This run uses the ASAP7 PDK with modified .lib files. The gates' delay, capacitance and power values were changed, so the results differ from those of the original ASAP7. The other PDK files (.lef, .gds, wire RC) are unchanged.

`src/rtl/dr32e_if_id_reg.sv`:
```
// IF/ID pipeline register for dr32e: one ID entry plus a one-entry skid buffer,
// so that fetch_ready_o comes straight from a flop.
module dr32e_if_id_reg (
  input  logic        clk_i,
  input  logic        rst_ni,
  input  logic        fetch_valid_i,
  output logic        fetch_ready_o,
  input  logic [31:0] fetch_rdata_i,
  input  logic [31:0] fetch_pc_i,
  input  logic        fetch_is_compressed_i,
  input  logic        fetch_illegal_c_i,
  input  logic        fetch_err_i,
  input  logic        id_in_ready_i,
  input  logic        flush_i,
  output logic        instr_valid_id_o,
  output logic [31:0] instr_rdata_id_o,
  output logic [31:0] instr_rdata_alu_id_o,
  output logic [31:0] pc_id_o,
  output logic        instr_is_compressed_id_o,
  output logic        illegal_c_insn_id_o,
  output logic        instr_fetch_err_id_o,
  output logic        instr_first_cycle_id_o,
  output logic [3:0]  instr_stall_cnt_o
);

  typedef struct packed {
    logic [31:0] rdata;
    logic [31:0] pc;
    logic        comp;
    logic        illc;
    logic        err;
  } payload_t;

  payload_t   beat;
  payload_t   id_q, id_d;
  payload_t   skid_q, skid_d;
  logic       id_valid_q, id_valid_d;
  logic       skid_valid_q, skid_valid_d;
  logic       first_q, first_d;
  logic       ready_q;
  logic [3:0] cnt_q, cnt_d;
  logic [31:0] rdata_alu_q;
  logic       accept;
  logic       advance;
  logic       load;

  always_comb begin
    // illegal_c is masked on capture so a fetch error always wins
    beat.rdata = fetch_rdata_i;
    beat.pc    = fetch_pc_i;
    beat.comp  = fetch_is_compressed_i;
    beat.illc  = fetch_illegal_c_i & ~fetch_err_i;
    beat.err   = fetch_err_i;
  end

  assign accept  = fetch_valid_i & ready_q & ~flush_i;
  assign advance = id_in_ready_i | ~id_valid_q;

  always_comb begin
    id_d         = id_q;
    skid_d       = skid_q;
    id_valid_d   = id_valid_q;
    skid_valid_d = skid_valid_q;
    first_d      = first_q;
    cnt_d        = cnt_q;
    load         = 1'b0;
    if (flush_i) begin
      id_valid_d   = 1'b0;
      skid_valid_d = 1'b0;
      first_d      = 1'b0;
      cnt_d        = 4'd0;
    end else if (advance) begin
      if (skid_valid_q) begin
        load         = 1'b1;
        id_d         = skid_q;
        skid_valid_d = accept;
        if (accept) begin
          skid_d = beat;
        end
      end else if (accept) begin
        load = 1'b1;
        id_d = beat;
      end
      id_valid_d = load;
      first_d    = load;
      cnt_d      = 4'd0;
    end else begin
      first_d = 1'b0;
      if (cnt_q != 4'hf) begin
        cnt_d = cnt_q + 4'd1;
      end
      if (accept) begin
        skid_d       = beat;
        skid_valid_d = 1'b1;
      end
    end
  end

  always_ff @(posedge clk_i or negedge rst_ni) begin
    if (!rst_ni) begin
      id_q         <= '0;
      skid_q       <= '0;
      id_valid_q   <= 1'b0;
      skid_valid_q <= 1'b0;
      first_q      <= 1'b0;
      cnt_q        <= 4'd0;
      ready_q      <= 1'b1;
    end else begin
      id_q         <= id_d;
      skid_q       <= skid_d;
      id_valid_q   <= id_valid_d;
      skid_valid_q <= skid_valid_d;
      first_q      <= first_d;
      cnt_q        <= cnt_d;
      ready_q      <= ~skid_valid_d;
    end
  end

  // Separate copy of the instruction word to split decoder and ALU fan-out
  always_ff @(posedge clk_i or negedge rst_ni) begin
    if (!rst_ni) begin
      rdata_alu_q <= '0;
    end else if (load) begin
      rdata_alu_q <= skid_valid_q ? skid_q.rdata : fetch_rdata_i;
    end
  end

  assign fetch_ready_o            = ready_q;
  assign instr_valid_id_o         = id_valid_q;
  assign instr_rdata_id_o         = id_q.rdata;
  assign instr_rdata_alu_id_o     = rdata_alu_q;
  assign pc_id_o                  = id_q.pc;
  assign instr_is_compressed_id_o = id_q.comp;
  assign illegal_c_insn_id_o      = id_q.illc;
  assign instr_fetch_err_id_o     = id_q.err;
  assign instr_first_cycle_id_o   = id_valid_q & first_q;
  assign instr_stall_cnt_o        = id_valid_q ? cnt_q : 4'd0;

endmodule

```
`config.mk`:
```
export PLATFORM = asap7
export DESIGN_NAME = dr32e_if_id_reg
export DESIGN_NICKNAME = d
export VERILOG_FILES = /design/src/rtl/dr32e_if_id_reg.sv
export SDC_FILE = /design/constraint.sdc
export NUM_CORES = 1
export LEC_CHECK = 0
export BUFFER_PORTS_ARGS = -buffer_cell BUFx2_ASAP7_75t_R
export CAP_MARGIN = 20
export CORE_MARGIN = 0.5
export CORE_UTILIZATION = 55
export CORNER = WC
export CTS_BUF_LIST = BUFx2_ASAP7_75t_R
export DETAILED_ROUTE_END_ITERATION = 7
export GPL_ROUTABILITY_DRIVEN = 0
export PLACE_DENSITY = 0.78
export SYNTH_ARGS = -nofsm -noshare
export SYNTH_HDL_FRONTEND = slang
export SYNTH_SLANG_ARGS = --single-unit
export WC_NLDM_LIB_FILES = /design/modified/asap7sc7p5t_AO_RVT_SS_nldm_211120.lib /design/modified/asap7sc7p5t_INVBUF_RVT_SS_nldm_220122.lib /design/modified/asap7sc7p5t_OA_RVT_SS_nldm_211120.lib /design/modified/asap7sc7p5t_SIMPLE_RVT_SS_nldm_211120.lib /design/modified/asap7sc7p5t_SEQ_RVT_SS_nldm_220123.lib
```
`constraint.sdc`:
```
# times in ps, capacitances in fF
create_clock -name clk_i -period 460 [get_ports clk_i]
set_input_delay 23 -clock clk_i [delete_from_list [all_inputs] [get_ports clk_i]]
set_output_delay 23 -clock clk_i [all_outputs]
set_load 1 [all_outputs]
```
`asap7_excerpts/config.mk`:
```
# Excerpt of asap7/config.mk
# The design's config.mk overrides what is set with ?=.
export DONT_USE_CELLS          = *x1p*_ASAP7* *xp*_ASAP7*
export DONT_USE_CELLS          += SDF* ICG*
export MIN_ROUTING_LAYER       ?= M2
export MIN_CLK_ROUTING_LAYER   ?= M4
export MAX_ROUTING_LAYER       ?= M7
```
`asap7_excerpts/tech.lef`:
```
# Excerpt of asap7/lef/asap7_tech_1x_201209.lef
LAYER M1
  TYPE ROUTING ;
  DIRECTION VERTICAL ;
  PITCH 0.036 ;
  WIDTH 0.018 ;
END M1
LAYER M2
  TYPE ROUTING ;
  DIRECTION HORIZONTAL ;
  WIDTH 0.018 ;
  PITCH 0.045 0.036 ;
END M2
LAYER M3
  TYPE ROUTING ;
  DIRECTION VERTICAL ;
  PITCH 0.036 ;
  WIDTH 0.018 ;
END M3
LAYER M4
  TYPE ROUTING ;
  DIRECTION HORIZONTAL ;
  PITCH 0.048 ;
  WIDTH 0.024 ;
END M4
LAYER M5
  TYPE ROUTING ;
  DIRECTION VERTICAL ;
  PITCH 0.048 ;
  WIDTH 0.024 ;
END M5
LAYER M6
  TYPE ROUTING ;
  DIRECTION HORIZONTAL ;
  PITCH 0.064 ;
  WIDTH 0.032 ;
END M6
LAYER M7
  TYPE ROUTING ;
  DIRECTION VERTICAL ;
  PITCH 0.064 ;
  WIDTH 0.032 ;
  TYPE ROUTING ;
  DIRECTION VERTICAL ;
END M7
# Excerpt of asap7/lef/asap7sc7p5t_28_R_1x_220121a.lef
SITE asap7sc7p5t
  CLASS CORE ;
  SIZE 0.054 BY 0.270 ;
END asap7sc7p5t
```
`asap7_excerpts/setRC.tcl`:
```
# Excerpt of asap7/setRC.tcl
# kohm/um and fF/um, for estimates until the routed wires are extracted.
set_layer_rc -layer M2 -resistance 4.62311E-02 -capacitance 1.84542E-01
set_layer_rc -layer M3 -resistance 3.63251E-02 -capacitance 1.53955E-01
set_layer_rc -layer M4 -resistance 2.03083E-02 -capacitance 1.89434E-01
set_layer_rc -layer M5 -resistance 1.93005E-02 -capacitance 1.71593E-01
set_layer_rc -layer M6 -resistance 1.18619E-02 -capacitance 1.76146E-01
set_layer_rc -layer M7 -resistance 1.25311E-02 -capacitance 1.47030E-01
set_wire_rc -signal -resistance 3.23151E-02 -capacitance 1.73323E-01
set_wire_rc -clock -resistance 5.13971E-02 -capacitance 1.44549E-01
```
`asap7_excerpts/modified/cells.lib`:
```
/* modified .lib: these are not the original PDK's values */
/* Excerpt of the modified library that the flow read. It holds, for a selection of cell families,
   the type with the most instances after synthesis of the first run. Some cells of the worst setup
   path after layout of the first run are included. Delay tables are given for some arcs of that
   path, cut to the rows and columns near its slews and loads. The other tables are samples, cut to
   their first index points. All files have the units and conditions of the first. Other cells,
   attributes and tables are omitted. */
/* /design/modified/asap7sc7p5t_AO_RVT_SS_nldm_211120.lib (modified) */
library (asap7sc7p5t_AO_RVT_SS_nldm_211120) {
  delay_model : table_lookup;
  capacitive_load_unit (1,ff);
  leakage_power_unit : "1pW";
  time_unit : "1ps";
  voltage_unit : "1V";
  nom_voltage : 0.63;
  lu_table_template (delay_template_7x7_x1) {
    variable_1 : input_net_transition;
    variable_2 : total_output_net_capacitance;
  }
  power_lut_template (power_template_7x7_x1) {
    variable_1 : input_transition_time;
    variable_2 : total_output_net_capacitance;
  }
  cell (AO21x1_ASAP7_75t_R) {
    area : 0.08748;
    leakage_power () {
      value : 989.253;
    }
    pin (Y) {
      direction : output;
      function : "(A1 * A2) + (B)";
      timing () {
        related_pin : "A2";
        timing_sense : positive_unate;
        timing_type : combinational;
        cell_rise (delay_template_7x7_x1) {
          index_1 ("40, 80, 160, 320");
          index_2 ("0.72, 1.44");
          values ( \
            "42.4567, 48.8689", \
            "51.6239, 58.1575", \
            "64.8376, 71.5765", \
            "82.4585, 89.8751" \
          );
        }
      }
      internal_power () {
        related_pin : "B";
        when : "(!A1 * !A2)";
        rise_power (power_template_7x7_x1) {
          index_1 ("5, 10, 20");
          index_2 ("0.72, 1.44, 2.88");
          values ( \
            "0.0627512, 0.0648098, 0.066383", \
            "0.0609335, 0.0630717, 0.0647936", \
            "0.0575915, 0.0594834, 0.0616256" \
          );
        }
      }
    }
    pin (A1) {
      direction : input;
      capacitance : 0.442475;
      rise_capacitance : 0.442475;
      fall_capacitance : 0.436072;
    }
    pin (A2) {
      direction : input;
      capacitance : 0.454297;
      rise_capacitance : 0.454092;
      fall_capacitance : 0.454297;
    }
    pin (B) {
      direction : input;
      capacitance : 0.455061;
      rise_capacitance : 0.451793;
      fall_capacitance : 0.455061;
    }
  }
}
/* /design/modified/asap7sc7p5t_INVBUF_RVT_SS_nldm_220122.lib (modified) */
library (asap7sc7p5t_INVBUF_RVT_SS_nldm_211120) {
  lu_table_template (delay_template_7x7_x1) {
    variable_1 : input_net_transition;
    variable_2 : total_output_net_capacitance;
  }
  cell (BUFx2_ASAP7_75t_R) {
    area : 0.0729;
    leakage_power () {
      value : 1621.87;
    }
    pin (Y) {
      direction : output;
      function : "A";
      timing () {
        related_pin : "A";
        timing_sense : positive_unate;
        timing_type : combinational;
        cell_rise (delay_template_7x7_x1) {
          index_1 ("20, 40");
          index_2 ("1.44, 2.88");
          values ( \
            "26.9073, 31.6534", \
            "33.0318, 37.7963" \
          );
        }
      }
    }
    pin (A) {
      direction : input;
      capacitance : 0.541955;
      rise_capacitance : 0.541955;
      fall_capacitance : 0.541821;
    }
  }
  cell (BUFx8_ASAP7_75t_R) {
    area : 0.17496;
    pin (Y) {
      direction : output;
      function : "A";
      timing () {
        related_pin : "A";
        timing_sense : positive_unate;
        timing_type : combinational;
        cell_rise (delay_template_7x7_x1) {
          index_1 ("40, 80");
          index_2 ("46.08, 92.16");
          values ( \
            "72.324, 106.205", \
            "84.0882, 118.071" \
          );
        }
      }
    }
    pin (A) {
      direction : input;
      capacitance : 0.851507;
      rise_capacitance : 0.851507;
      fall_capacitance : 0.850892;
    }
  }
  cell (INVx1_ASAP7_75t_R) {
    area : 0.04374;
    leakage_power () {
      value : 367.722;
    }
    pin (Y) {
      direction : output;
      function : "!A";
      timing () {
        related_pin : "A";
        timing_sense : negative_unate;
        timing_type : combinational;
        cell_rise (delay_template_7x7_x1) {
          index_1 ("5, 10, 20");
          index_2 ("0.72, 1.44");
          values ( \
            "9.83667, 14.4771", \
            "11.5884, 16.2608", \
            "15.0579, 19.8285" \
          );
        }
      }
    }
    pin (A) {
      direction : input;
      capacitance : 0.555615;
      rise_capacitance : 0.555615;
      fall_capacitance : 0.554988;
    }
  }
}
/* /design/modified/asap7sc7p5t_OA_RVT_SS_nldm_211120.lib (modified) */
library (asap7sc7p5t_OA_RVT_SS_nldm_211120) {
  lu_table_template (delay_template_7x7_x1) {
    variable_1 : input_net_transition;
    variable_2 : total_output_net_capacitance;
  }
  cell (OA21x2_ASAP7_75t_R) {
    area : 0.10206;
    leakage_power () {
      value : 1597.24;
    }
    pin (Y) {
      direction : output;
      function : "(A1 * B) + (A2 * B)";
    }
    pin (A1) {
      direction : input;
      capacitance : 0.523265;
      rise_capacitance : 0.518498;
      fall_capacitance : 0.523265;
    }
    pin (A2) {
      direction : input;
      capacitance : 0.553782;
      rise_capacitance : 0.553782;
      fall_capacitance : 0.552988;
    }
    pin (B) {
      direction : input;
      capacitance : 0.54224;
      rise_capacitance : 0.54224;
      fall_capacitance : 0.536058;
    }
  }
  cell (OAI21x1_ASAP7_75t_R) {
    area : 0.11664;
    pin (Y) {
      direction : output;
      function : "(!A1 * !A2) + (!B)";
      timing () {
        related_pin : "A1";
        timing_sense : negative_unate;
        timing_type : combinational;
        cell_rise (delay_template_7x7_x1) {
          index_1 ("20, 40, 80");
          index_2 ("0.72, 1.44, 2.88");
          values ( \
            "21.3078, 26.3934, 36.5216", \
            "27.132, 33.1682, 43.1873", \
            "34.7231, 42.5384, 56.0711" \
          );
        }
      }
    }
    pin (A1) {
      direction : input;
      capacitance : 1.0488;
      rise_capacitance : 1.0488;
      fall_capacitance : 1.03885;
    }
    pin (A2) {
      direction : input;
      capacitance : 0.891854;
      rise_capacitance : 0.891854;
      fall_capacitance : 0.889949;
    }
    pin (B) {
      direction : input;
      capacitance : 1.19091;
      rise_capacitance : 1.18997;
      fall_capacitance : 1.19091;
    }
  }
}
/* /design/modified/asap7sc7p5t_SIMPLE_RVT_SS_nldm_211120.lib (modified) */
library (asap7sc7p5t_SIMPLE_RVT_SS_nldm_211120) {
  lu_table_template (delay_template_7x7_x1) {
    variable_1 : input_net_transition;
    variable_2 : total_output_net_capacitance;
  }
  power_lut_template (power_template_7x7_x1) {
    variable_1 : input_transition_time;
    variable_2 : total_output_net_capacitance;
  }
  cell (AND3x1_ASAP7_75t_R) {
    area : 0.08748;
    leakage_power () {
      value : 904.68;
    }
    pin (Y) {
      direction : output;
      function : "(A * B * C)";
    }
    pin (A) {
      direction : input;
      capacitance : 0.614508;
      rise_capacitance : 0.612692;
      fall_capacitance : 0.614508;
    }
    pin (B) {
      direction : input;
      capacitance : 0.572469;
      rise_capacitance : 0.572469;
      fall_capacitance : 0.562222;
    }
    pin (C) {
      direction : input;
      capacitance : 0.571584;
      rise_capacitance : 0.571584;
      fall_capacitance : 0.559357;
    }
  }
  cell (AND4x2_ASAP7_75t_R) {
    area : 0.11664;
    pin (Y) {
      direction : output;
      function : "(A * B * C * D)";
      timing () {
        related_pin : "D";
        timing_sense : positive_unate;
        timing_type : combinational;
        cell_rise (delay_template_7x7_x1) {
          index_1 ("40, 80");
          index_2 ("1.44, 2.88, 5.76");
          values ( \
            "85.7283, 96.5459, 114.133", \
            "94.3493, 105.329, 122.931" \
          );
        }
      }
    }
    pin (A) {
      direction : input;
      capacitance : 0.618148;
      rise_capacitance : 0.61769;
      fall_capacitance : 0.618148;
    }
    pin (B) {
      direction : input;
      capacitance : 0.571362;
      rise_capacitance : 0.571362;
      fall_capacitance : 0.560682;
    }
    pin (C) {
      direction : input;
      capacitance : 0.567298;
      rise_capacitance : 0.567298;
      fall_capacitance : 0.555602;
    }
    pin (D) {
      direction : input;
      capacitance : 0.587092;
      rise_capacitance : 0.587092;
      fall_capacitance : 0.574066;
    }
  }
  cell (NAND2x1_ASAP7_75t_R) {
    area : 0.08748;
    leakage_power () {
      value : 591.542;
    }
    pin (Y) {
      direction : output;
      function : "(!A) + (!B)";
      timing () {
        related_pin : "A";
        timing_sense : negative_unate;
        timing_type : combinational;
        cell_rise (delay_template_7x7_x1) {
          index_1 ("5, 10");
          index_2 ("0.72, 1.44");
          values ( \
            "15.0962, 19.883", \
            "16.7544, 21.5823" \
          );
        }
      }
    }
    pin (A) {
      direction : input;
      capacitance : 1.07288;
      rise_capacitance : 1.07288;
      fall_capacitance : 1.03521;
    }
    pin (B) {
      direction : input;
      capacitance : 1.07236;
      rise_capacitance : 1.07225;
      fall_capacitance : 1.07236;
    }
  }
  cell (NOR2x1_ASAP7_75t_R) {
    area : 0.08748;
    leakage_power () {
      value : 960.296;
    }
    pin (Y) {
      direction : output;
      function : "(!A * !B)";
      timing () {
        related_pin : "A";
        timing_sense : negative_unate;
        timing_type : combinational;
        cell_rise (delay_template_7x7_x1) {
          index_1 ("5, 10, 20");
          index_2 ("0.72, 1.44");
          values ( \
            "14.0841, 18.7807", \
            "15.7326, 20.464", \
            "18.5862, 23.353" \
          );
        }
      }
      internal_power () {
        related_pin : "B";
        rise_power (power_template_7x7_x1) {
          index_1 ("5, 10");
          index_2 ("0.72, 1.44, 2.88");
          values ( \
            "0.132507, 0.134435, 0.135494", \
            "0.128954, 0.131267, 0.133202" \
          );
        }
      }
    }
    pin (A) {
      direction : input;
      capacitance : 1.17526;
      rise_capacitance : 1.14136;
      fall_capacitance : 1.17526;
    }
    pin (B) {
      direction : input;
      capacitance : 1.19457;
      rise_capacitance : 1.19457;
      fall_capacitance : 1.19241;
    }
  }
  cell (OR3x1_ASAP7_75t_R) {
    area : 0.08748;
    leakage_power () {
      value : 576.835;
    }
    pin (Y) {
      direction : output;
      function : "(A) + (B) + (C)";
      timing () {
        related_pin : "A";
        timing_sense : positive_unate;
        timing_type : combinational;
        cell_rise (delay_template_7x7_x1) {
          index_1 ("5, 10");
          index_2 ("0.72, 1.44, 2.88");
          values ( \
            "25.9886, 32.5724, 45.1884", \
            "28.3446, 34.9608, 47.6362" \
          );
        }
      }
    }
    pin (A) {
      direction : input;
      capacitance : 0.669998;
      rise_capacitance : 0.669998;
      fall_capacitance : 0.669096;
    }
    pin (B) {
      direction : input;
      capacitance : 0.623302;
      rise_capacitance : 0.615257;
      fall_capacitance : 0.623302;
    }
    pin (C) {
      direction : input;
      capacitance : 0.623937;
      rise_capacitance : 0.613038;
      fall_capacitance : 0.623937;
    }
  }
  cell (TIEHIx1_ASAP7_75t_R) {
    area : 0.04374;
    leakage_power () {
      value : 0.643256;
    }
    pin (H) {
      direction : output;
      function : "1";
    }
  }
}
/* /design/modified/asap7sc7p5t_SEQ_RVT_SS_nldm_220123.lib (modified) */
library (asap7sc7p5t_SEQ_RVT_SS_nldm_220123) {
  lu_table_template (delay_template_7x7) {
    variable_1 : input_net_transition;
    variable_2 : total_output_net_capacitance;
  }
  power_lut_template (passive_power_template_7x1) {
    variable_1 : input_transition_time;
  }
  cell (DFFASRHQNx1_ASAP7_75t_R) {
    area : 0.37908;
    leakage_power () {
      value : 2042.24;
    }
    pin (QN) {
      direction : output;
      function : "IQN";
      timing () {
        related_pin : "CLK";
        timing_sense : non_unate;
        timing_type : rising_edge;
        cell_fall (delay_template_7x7) {
          index_1 ("40, 80, 160");
          index_2 ("1.44, 2.88");
          values ( \
            "105.198, 119.837", \
            "116.582, 131.222", \
            "132.717, 147.352" \
          );
        }
      }
    }
    pin (CLK) {
      direction : input;
      capacitance : 0.399263;
      rise_capacitance : 0.399263;
      fall_capacitance : 0.398724;
      internal_power () {
        when : "(!D * !RESETN * !SETN * !QN)";
        rise_power (passive_power_template_7x1) {
          index_1 ("5, 10, 20");
          values ( \
            "0.129483, 0.128525, 0.127006" \
          );
        }
      }
    }
    pin (D) {
      direction : input;
      capacitance : 0.485586;
      rise_capacitance : 0.485586;
      fall_capacitance : 0.479958;
    }
    pin (RESETN) {
      direction : input;
      capacitance : 0.647703;
      rise_capacitance : 0.647703;
      fall_capacitance : 0.644981;
    }
    pin (SETN) {
      direction : input;
      capacitance : 0.944297;
      rise_capacitance : 0.944297;
      fall_capacitance : 0.943828;
    }
    ff (IQN,IQNN) {
      clear : "!SETN";
      clocked_on : "CLK";
      next_state : "!D";
      preset : "!RESETN";
    }
  }
}
```
Results with the modified .lib:
* Word level (Yosys, flattened, before mapping) *
Cells that the tools add are included.

word-level totals
  bits of input ports = 72
  bits in registers = 174
  logic and storage cells = 53

cells by class
  equal/unequal tests = 2
  bitwise operators = 9
  mux-type cells = 20
  add/sub/neg operators = 1
  reduce and logical (&&, ||, !) cells = 5

operators with widths
  cell                                                           number
  67-bit 2-to-1 mux                                              5
  32-bit 2-to-1 mux                                              1
  4-bit 2-to-1 mux                                               4
  1-bit 2-to-1 mux                                               10
  4-bit by 1-bit adder with 4-bit output, second input constant  1
  1-bit AND                                                      4
  4-bit inequality test, second input constant                   1
  1-bit NOT                                                      4
  2-bit nonzero test                                             2
  3-bit AND reduction                                            1
  3-bit nonzero test                                             1
  2-bit inequality test, second input constant                   1
  2-bit AND reduction                                            1
  1-bit bitwise OR                                               1

* Longest topological paths before layout *
Gate-level depths: netlist of the first run.

  depth in word-level cells = 6
  gate-level depth with buffers = 8
  mapped depth without buffers = 5

* Worst setup path after synthesis of the first run *
OpenSTA, ideal clock, no wires.

  path type = reg2reg
  start point = register id_valid_q (netlist: instr_valid_id_o)
  end point = register skid_q[10] (netlist name)
  data arrival time = 372.2 ps
  path buffers = 4
  stages on the path, launching flop included = 8
  data required time = 423.5 ps
  clock period less this slack = 408.7 ps
  setup slack = 51.3 ps
  cells stage by stage = DFFASRHQNx1 -> BUFx6f -> OAI21x1 -> AND4x1 -> BUFx3 -> BUFx6f -> BUFx2 -> AO21x1

on the way
  longest elaborated chain between the ends = 4
  elaborated cells between the ends (all ways) = 5
  classes of those cells = eq/ne (1); mux (1); bitwise (2); reduce/logical (1)

RTL lines
  item                             RTL line  text
  start: declaration               37        logic id_valid_q, id_valid_d;
  start signal: assignment         111       id_valid_q <= id_valid_d;
  1-bit NOT *                      57        assign advance = id_in_ready_i | ~id_valid_q;
  1-bit bitwise OR *               57
  2-bit inequality test (no line)  --
  2-bit AND reduction (no line)    --
  end signal: assignment           110       skid_q <= skid_d;
  end: declaration                 36        payload_t skid_q, skid_d;

Every way passes the cells marked *; elsewhere a longest branch is shown, timed or not.
A chain may end at the register's enable or synchronous reset.

* Worst setup path in the final report of the first run *
  start point = register id_valid_q (netlist: instr_valid_id_o)
  end point = register skid_q[63] (netlist name)

Same word-level chain as after synthesis.

* Cells and area after synthesis of the first run, for the excerpt's cell types *
instances and area
  cell                          number  area of all instances (um^2)
  DFFASRHQNx1                   142     53.829
  NOR2x1                        139     12.160
  AO21x1                        133     11.635
  INVx1                         78      3.412
  BUFx2                         76      5.540
  OR3x1                         69      6.036
  OA21x2                        68      6.940
  OAI21x1                       4       0.467
  AND3x1                        4       0.350
  NAND2x1                       1       0.087
  TIEHIx1                       1       0.044
  types not in the excerpt (9)  17      2.172
  total                         732     102.672

* Slew, load and delay along the final worst setup path of the first run *
With extracted wires. A load is pins plus wire; the timer also models wire resistance, so a delay can differ from the table's value at that load.

launch
  path type = reg2reg
  clock arrival at the launching flip-flop = 112.2 ps

arc by arc
  cell         pins       edge in and out  wire delay to the input (ps)  input transition (ps)  fanout  output load (fF)  arc delay (ps)  output arrival (ps)
  DFFASRHQNx1  CLK to QN  rise to fall     0.0                           47.4                   2       1.84              111.4           223.6
  OAI21x1      A1 to Y    fall to rise     0.1                           51.3                   2       1.82              38.7            262.5
  AND4x2       D to Y     rise to rise     0.2                           49.1                   2       2.25              93.7            356.3
  BUFx8        A to Y     rise to rise     0.2                           47.1                   58      55.42             69.1            425.6
  AO21x1       A2 to Y    rise to rise     25.8                          133.6                  1       0.77              60.9            512.3
  BUFx2        A to Y     rise to rise     0.1                           25.7                   1       0.64              26.0            538.4

at the end point
  data arrival time = 538.4 ps
  data required time = 543.5 ps
  setup slack = 5.0 ps

Results with the modified .lib:
==> results of run 1 <==
through the flow:
stage                     utilization (%)  cell area [um2]  hold WS, ps  power, uW
final                                77.5              142         11.0        715
after detailed placement             65.4              120         55.9        529
after CTS                            75.2              138        0.421        707
after global placement               65.4              120         55.3        526
after global routing                 77.5              142       -0.482        748
after floorplan                         -              109        -21.1        470
layer usage:
layer / vias to the layer above / part of all wire, % / global-route usage, % / wire [um]
M5: 0 / 3.1 / 3.66 / 68
M4: 113 / 13 / 3.63 / 276
M1: 3275 / - / - / -
M3: 616 / 51 / 24.9 / 1100
M6: 0 / 0 / 0 / 0
M7: - / 0 / 0 / 0
M2: 4515 / 33 / 28.6 / 713
kinds of logic after synthesis:
logic type	count (synthesis)
AO/OA/AOI/OAI	209
buffers and inverters	163
flip-flops	142
other	1
AND/OR/NAND/NOR	217
cells in the final DEF (no fill, tap or decap), types with 2 or more instances in the layout:
cell type,n
AND3x1,4
AO21x1,133
AOI21x1,2
BUFx2,469
BUFx5,5
BUFx6f,7
BUFx8,2
DFFASRHQNx1,142
INVx1,83
INVx2,2
INVx3,3
INVx4,3
NOR2x1,139
OA21x2,68
OAI21x1,4
OR3x1,69
OR4x1,2
TIEHIx1,142
registers in the layout, indices dropped and copies added, names as in the netlist, 4 cells and up:
name	flops
pc_id_o	32
instr_rdata_alu_id_o	27
instr_rdata_id_o	5
skid_q	67
cnt_q	4
final timing paths:
check                                          end  slack, ps  cells past startpoint
min reg2reg                pc_id_o[11]$_DFFE_PN0P_        110                      2
max in group asynchronous  fetch_ready_o$_DFF_PN1_        352                      6
min                         skid_q[37]$_DFFE_PN0P_         11                      5
max                         skid_q[63]$_DFFE_PN0P_          5                      5
min in group asynchronous     cnt_q[3]$_DFFE_PN0P_         18                      6
max reg2reg                 skid_q[63]$_DFFE_PN0P_          5                      5
critical path, cell delays in order (launching register included):
cell and delay (ps):
DFFASRHQNx1 111, OAI21x1 39, AND4x2 94, BUFx8 69, AO21x1 61, BUFx2 26
power groups by stage:
stage	combinational [uW]	clock [uW]	sequential, uW
4_1_cts	289	129	289
2_1_floorplan	182	0	288
3_3_place_gp	233	0	293
5_1_grt	315	138	294
3_5_place_dp	236	0	293
6_report	298	127	290
area by class of cell:
class	instances	area, um2
Tie cell	142	6.21
Clock buffer	18	1.31
Fill cell	903	41.4
Clock inverter	14	0.919
Multi-Input combinational cell	426	38.6
Timing Repair Buffer	467	35.1
Sequential cell	142	53.8
Inverter	78	3.41
Tap cell	100	2.92
repair_timing:
item                                    CTS  global route
endpoints found under the setup margin    0            47
hold buffers                            213            57
hold endpoints to repair                146            57
==> flow_summary.ini, run 1 <==
[sta]
min_period_over_period_pct = 98.9
rsz0062_at_grt = true
finalHoldViolCount = 0
fmax_mhz = 2200
max_slew_margin_pct = 44.4
fin_skew_ps = 9.95
report.final.slew_viol_count = 0
worst_slack_ps = 5.04
worst_pin_slew_ps = 178
finalSetupViolations = 0
period_needed_ps = 455
fin_setup_tns_ps = 0

[floorplan]
io_pins = 178
start_util_pct = 55.9
core-area_um2 = 184
die_w_um = 14.7
dieArea_um2 = 215
fp.dieH_um = 14.7
rows = 50

[setup_path]
end_kind = register
r2r_start = instr_valid_id_o$_DFFE_PN0P_
path_class = register to register
crit_arrival_ps = 538
worst_setup_path_start_kind = register
crit_required_ps = 543
worstPathMaxFanout = 58
crit_path_start = instr_valid_id_o$_DFFE_PN0P_

[placed_design]
port_buffers = 177
dpl_worst_slack_ps = 23.7
hpwl_um = 1250
dp.cells = 1085

[cts]
cts.path.max_buffers = 2
cts_buffers = 17
htreeDepth = 4
clk_latency_ps = 114
cts_setup_buffers = 0
cts_sinks = 142
path_clk_slew_ps = 47
root_buffer = BUFx2
cts_tree = built

[pwr]
power.internal_uw = 418
pwr-share-seq_pct = 40.6
p_sw_share_pct = 41.5
combPwrFrac_pct = 41.6
power.switching_uw = 297
cellPowerDensity_nw_per_um2 = 5020
p_leak_uw = 0.929
ir_worst_vdd_v = 0.00204
power_frac_clock_pct = 17.8

[logic_synthesis]
yosysMostFrequentCell = DFFASRHQNx1
avgSynthCellArea_um2 = 0.140
synth_compound_area_share_pct = 19.1
synthTopCellsByCount = 142 x DFFASRHQNx1, 139 x NOR2x1, 133 x AO21x1, 78 x INVx1, 76 x BUFx2
ys_warn_count = 1
syn_inst = 732
synthArstFlopShare_pct = 100
synth_comb_area_leader = compound AO/OA/AOI/OAI gates
synth_ff_type = DFFASRHQNx1
yosys.area_share.adder_pct = 0
synth_top_area_cell = DFFASRHQNx1
synth_top_area_share_pct = 52.4
synth-simple-area-share_pct = 18.5
synth-seq-cells = 142
synth_cell_type_count = 20
syn_area_um2 = 103
synth_area_leaders = DFFASRHQNx1 52%, NOR2x1 12%, AO21x1 11%
synth_xor_area_share_pct = 0
ys_seq_area_share_pct = 52.4

[final_layout]
fin_cells = 1387
fin_nets = 1346
antennaDiodeCount = 0
drive_gt1_share_pct = 43.9
area_growth_pct = 38.6

[routing]
first_iter_violations = 191
firstDrtPassIters = 4
viasPerCell = 6.14
vias = 8519
wl_per_cell_um = 1.56
drtAntennaViolNets = 0
drc = 0
routed_wl_um = 2160

[status]
outcome = complete, no violations

[global_routing]
overflow = 0
grt_pass1_wl_um = 3450
grt_pass1_vias = 7820
grt_usage_pct = 12.3
grt_max_degree = 75

[hold_path]
hold_class = primary input to register
hp-start = fetch_rdata_i[2]

[flow_run]
cap_violations = 0
(Power assumes the default switching activity.)
==> run 2, diff against run 1 <==
PLACE_DENSITY = 0.94   (was 0.78)
clock period = 470 ps   (was 460 ps; I/O delays follow)
Results with the modified .lib:
==> flow_summary.ini, run 2 (synthesized netlist as in run 1, its figures left out) <==
[status]
outcome = complete, no violations

[sta]
period_needed_ps = 464
max_slew_margin_pct = 42.7
report.final.slew_viol_count = 0
fin_setup_tns_ps = 0
min_period_over_period_pct = 98.8
fmax_mhz = 2150
rsz0062_at_grt = false
worst_pin_slew_ps = 183
finalSetupViolations = 0
worst_slack_ps = 5.50
finalHoldViolCount = 0
fin_skew_ps = 11.1

[final_layout]
layout_commonest_cell = BUFx2
largest_reg_flops = 67
drive_gt1_share_pct = 44.0
area_growth_pct = 39.1
antennaDiodeCount = 0
largest-register = skid_q
fin_nets = 1346
final_cell_mix = 469 x BUFx2, 142 x DFFASRHQNx1, 142 x TIEHIx1, 139 x NOR2x1, 133 x AO21x1
n_fill_cell = 714

[setup_path]
reg2reg_depth = 6
slowest_stage = DFFASRHQNx1
crit_arrival_ps = 551
crit_required_ps = 556
cp.depth = 6
worstPathMaxFanout = 34
critical_path_buf_inv_count = 3
r2r_end = skid_q[55]$_DFFE_PN0P_
worst_setup_path_start_kind = register
crit_family = buffers and inverters
crit_chain = OAI21x1 > AND4x2 > BUFx3 > BUFx24 > AO21x1 > BUFx2
cp-endpoint = skid_q[55]$_DFFE_PN0P_
crit_path_start = instr_valid_id_o$_DFFE_PN0P_
rrSetupSlack_ps = 6
path_class = register to register
end_kind = register
max_stage_delay_ps = 111
r2r_start = instr_valid_id_o$_DFFE_PN0P_

[routing]
firstDrtPassIters = 4
wl_per_cell_um = 1.92
drtAntennaViolNets = 0
viasPerCell = 6.56
routed_wl_um = 2660
drc = 0
first_iter_violations = 306
vias = 9094

[pwr]
power.internal_uw = 410
combPwrFrac_pct = 42.3
power.switching_uw = 307
power_frac_clock_pct = 17.8
p_leak_uw = 0.953
ir_worst_vdd_v = 0.00178
pwr-share-seq_pct = 39.9
p_sw_share_pct = 42.8
cellPowerDensity_nw_per_um2 = 5030

[cts]
path_clk_slew_ps = 54
htreeDepth = 4
clk_latency_ps = 117
cts_buffers = 17
cts.path.max_buffers = 2
cts_sinks = 142
cts_setup_buffers = 0
cts_tree = built
root_buffer = BUFx2

[global_routing]
overflow = 0
grt_pass1_wl_um = 3860
grt_max_degree = 80
grt_usage_pct = 14.0
grt_pass1_vias = 8221

[flow_run]
cap_violations = 0

[placed_design]
port_buffers = 177
hpwl_um = 1390
dpl_worst_slack_ps = 31.8

[floorplan]
io_pins = 178
rows = 50
start_util_pct = 55.9
die_w_um = 14.7
fp.dieH_um = 14.7
dieArea_um2 = 215
core-area_um2 = 184

[hold_path]
hold_class = primary input to asynchronous set/reset pin
[run 2: power groups by stage]
stage | clock (uW) | sequential [uW] | combinational, uW
3_3_place_gp | 0 | 286 | 228
5_1_grt | 137 | 291 | 318
4_1_cts | 125 | 284 | 287
6_report | 128 | 287 | 304
3_5_place_dp | 0 | 288 | 233
2_1_floorplan | 0 | 282 | 178
[run 2: worst min path at each step]
stage / from / end / slack [ps] / cells after the start
after floorplan: rst_ni / fetch_ready_o$_DFF_PN1_ / -21 / 0
after global routing: rst_ni / pc_id_o[27]$_DFFE_PN0P_ / -1 / 6
after CTS: fetch_rdata_i[27] / skid_q[62]$_DFFE_PN0P_ / 2 / 5
after global placement: rst_ni / pc_id_o[30]$_DFFE_PN0P_ / 62 / 1
final: rst_ni / instr_rdata_alu_id_o[0]$_DFFE_PN0P_ / 5 / 6
after detailed placement: rst_ni / pc_id_o[30]$_DFFE_PN0P_ / 63 / 1
[run 2: cell type report]
type	count	area (um2)	area share, %
multi-input combinational	426	38.6	27.0
tie	142	6.21	4.35
inverter	78	3.41	2.39
timing repair buffer	467	35.6	24.9
clock buffer	18	1.31	0.919
tap	100	2.92	2.04
sequential	142	53.8	37.7
clock inverter	13	0.889	0.623
[run 2: through the flow]
| stage | util [%] | std cells | area (um2) | power [uW] | hold slack [ps] |
|---|---|---|---|---|---|
| global route | 77.7 | 1386 | 143 | 746 | -1.31 |
| CTS | 75.3 | 1326 | 138 | 696 | 1.82 |
| detailed placement | 65.7 | 1084 | 121 | 522 | 62.7 |
| global placement | 65.7 | 1084 | 121 | 514 | 62.0 |
| floorplan | - | 873 | 109 | 460 | -20.6 |
| finish | 77.7 | 1386 | 143 | 719 | 5.36 |
[run 2: what timing repair did]
action / 4_1_cts / 5_1_grt
hold buffers: 211 / 60
hold endpoints to repair: 151 / 59
setup endpoints to repair: 0 / 6
[run 2: layer usage]
layer,vias up,wire [um],global-route usage [%]
M6,0,0,0
M7,-,0,0
M2,4771,747,29.8
M4,142,330,3.54
M5,0,101,3.93
M3,907,1480,31.0
M1,3274,-,-
[run 2: worst min-delay path: stages]
cell	delay, ps
BUFx2	17
BUFx2	20
BUFx2	20
BUFx5	23
BUFx2	26
BUFx10	45
==> run 3, diff against run 2 <==
BUFFER_PORTS_ARGS = unset   (was -buffer_cell BUFx2_ASAP7_75t_R)
CELL_PAD_IN_SITES_DETAIL_PLACEMENT = 0   (was unset)
CELL_PAD_IN_SITES_GLOBAL_PLACEMENT = 1   (was unset)
CORE_UTILIZATION = 51   (was 55)
DONT_BUFFER_PORTS = 1   (was unset)
PLACE_DENSITY = 0.95   (was 0.94)
Results with the modified .lib:
==> flow_summary.ini, run 3 (synthesized netlist as in run 1, its figures left out) <==
[status]
outcome = complete, no violations

[setup_path]
worst_setup_path_start_kind = register
worstPathMaxFanout = 72
crit_arrival_ps = 570
crit_required_ps = 576
path_class = register to register
end_kind = register

[final_layout]
area_growth_pct = 31.3
post-route-util_pct = 67.9
final_cell_mix = 361 x BUFx2, 142 x DFFASRHQNx1, 142 x TIEHIx1, 139 x NOR2x1, 133 x AO21x1
fin_nets = 1237
layout_commonest_cell = BUFx2
drive_gt1_share_pct = 38.9
largest-register = skid_q
antennaDiodeCount = 0
largest_reg_flops = 67

[cts]
path_clk_slew_ps = 47
root_buffer = BUFx2
cts_tree = built
clk_latency_ps = 114
cts.path.max_buffers = 2
htreeDepth = 4
cts_sinks = 142
cts_buffers = 17

[placed_design]
port_buffers = 0
hpwl_um = 1180

[floorplan]
fp.dieH_um = 15.2
die_w_um = 15.2
io_pins = 178
core-area_um2 = 199
start_util_pct = 51.7
dieArea_um2 = 231
rows = 52

[sta]
finalSetupViolations = 0
min_period_over_period_pct = 98.7
report.final.slew_viol_count = 0
fmax_mhz = 2160
fin_setup_tns_ps = 0
worst_pin_slew_ps = 258
fin_skew_ps = 12.1
rsz0062_at_grt = false
finalHoldViolCount = 0
max_slew_margin_pct = 19.2
period_needed_ps = 464

[hold_path]
hold_class = primary input to register

[routing]
drc = 0
viasPerCell = 6.46
first_iter_violations = 155
vias = 8276
drtAntennaViolNets = 0
firstDrtPassIters = 4
wl_per_cell_um = 1.74
routed_wl_um = 2240

[global_routing]
grt_pass1_wl_um = 3200
overflow = 0
grt_max_degree = 143
grt-busiest-layer = M2
grt_pass1_vias = 6892
m4_usage_pct = 3.78
grt_usage_pct = 10.7
grtUsagem3_pct = 21.0
grt_util_m2_pct = 25.3

[pwr]
ir_worst_vdd_v = 0.00171
p_leak_uw = 0.853
cellPowerDensity_nw_per_um2 = 4840

[flow_run]
cap_violations = 0
[run 3: cell types whose count changed in the layout (fill, tap and decap cells not counted), moves of 2 or more]
cell,delta
BUFx2,-108
BUFx5,+3
INVx2,-2
INVx5,+2
BUFx3,-2
[run 3: final cells by class]
type	instances	area [um2]
fill	863	63.8
sequential	142	53.8
multi-input combinational	426	38.6
timing repair buffer	358	27.3
tie	142	6.21
inverter	78	3.41
tap	104	3.03
clock buffer	18	1.31
clock inverter	14	1.11
[run 3: path summary, 6_finish.rpt]
check | end | start | cells past startpoint | slack (ps)
worst max register to register | pc_id_o[5]$_DFFE_PN0P_ | skid_valid_q$_DFF_PN0_ | 5 | 6
worst min-delay path | skid_q[52]$_DFFE_PN0P_ | fetch_rdata_i[17] | 5 | 13
worst min register to register | pc_id_o[30]$_DFFE_PN0P_ | pc_id_o[30]$_DFFE_PN0P_ | 2 | 116
min in group asynchronous | cnt_q[3]$_DFFE_PN0P_ | rst_ni | 5 | 16
worst max-delay path | pc_id_o[5]$_DFFE_PN0P_ | skid_valid_q$_DFF_PN0_ | 5 | 6
max in group asynchronous | fetch_ready_o$_DFF_PN1_ | rst_ni | 5 | 340
[run 3: what timing repair did]
item / CTS / global route
hold endpoints to repair: 283 / 67
setup endpoints to repair: 0 / 1
setup buffers: 0 / 1
hold buffers: 189 / 152
[run 3: layer usage]
| metal | vias to the layer above | wire length, um |
|---|---|---|
| M6 | 0 | 0 |
| M4 | 133 | 274 |
| M3 | 734 | 1140 |
| M1 | 3057 | - |
| M2 | 4352 | 742 |
| M5 | 0 | 83 |
| M7 | - | 0 |
[run 3: per-stage QoR]
step           worst slack, ps  cells  hold WS [ps]  total power, uW  cell area, um2
3_5_place_dp              49.2    908         -2.51              470             107
5_1_grt                  0.913   1282         0.879              682             135
2_1_floorplan             61.3    873         -20.6              460             109
3_3_place_gp              54.7    908         -1.24              465             107
4_1_cts                   8.16   1129         -72.2              630             124
6_report                  6.22   1282          13.3              653             135
[run 3: where the power goes]
| part | leakage, uW | switching, uW | internal (uW) | total (uW) |
|---|---|---|---|---|
| clock network | 0.0234 | 100 | 33.3 | 134 |
| logic | 0.648 | 117 | 117 | 235 |
| registers | 0.181 | 62.1 | 222 | 285 |
| total | 0.853 | 279 | 373 | 653 |
[run 3: critical path: stages, from the launching register on]
cell	delay, ps
DFFASRHQNx1	116
BUFx6f	66
NOR2x1	61
AO21x1	58
OR3x1	64
OA21x2	34
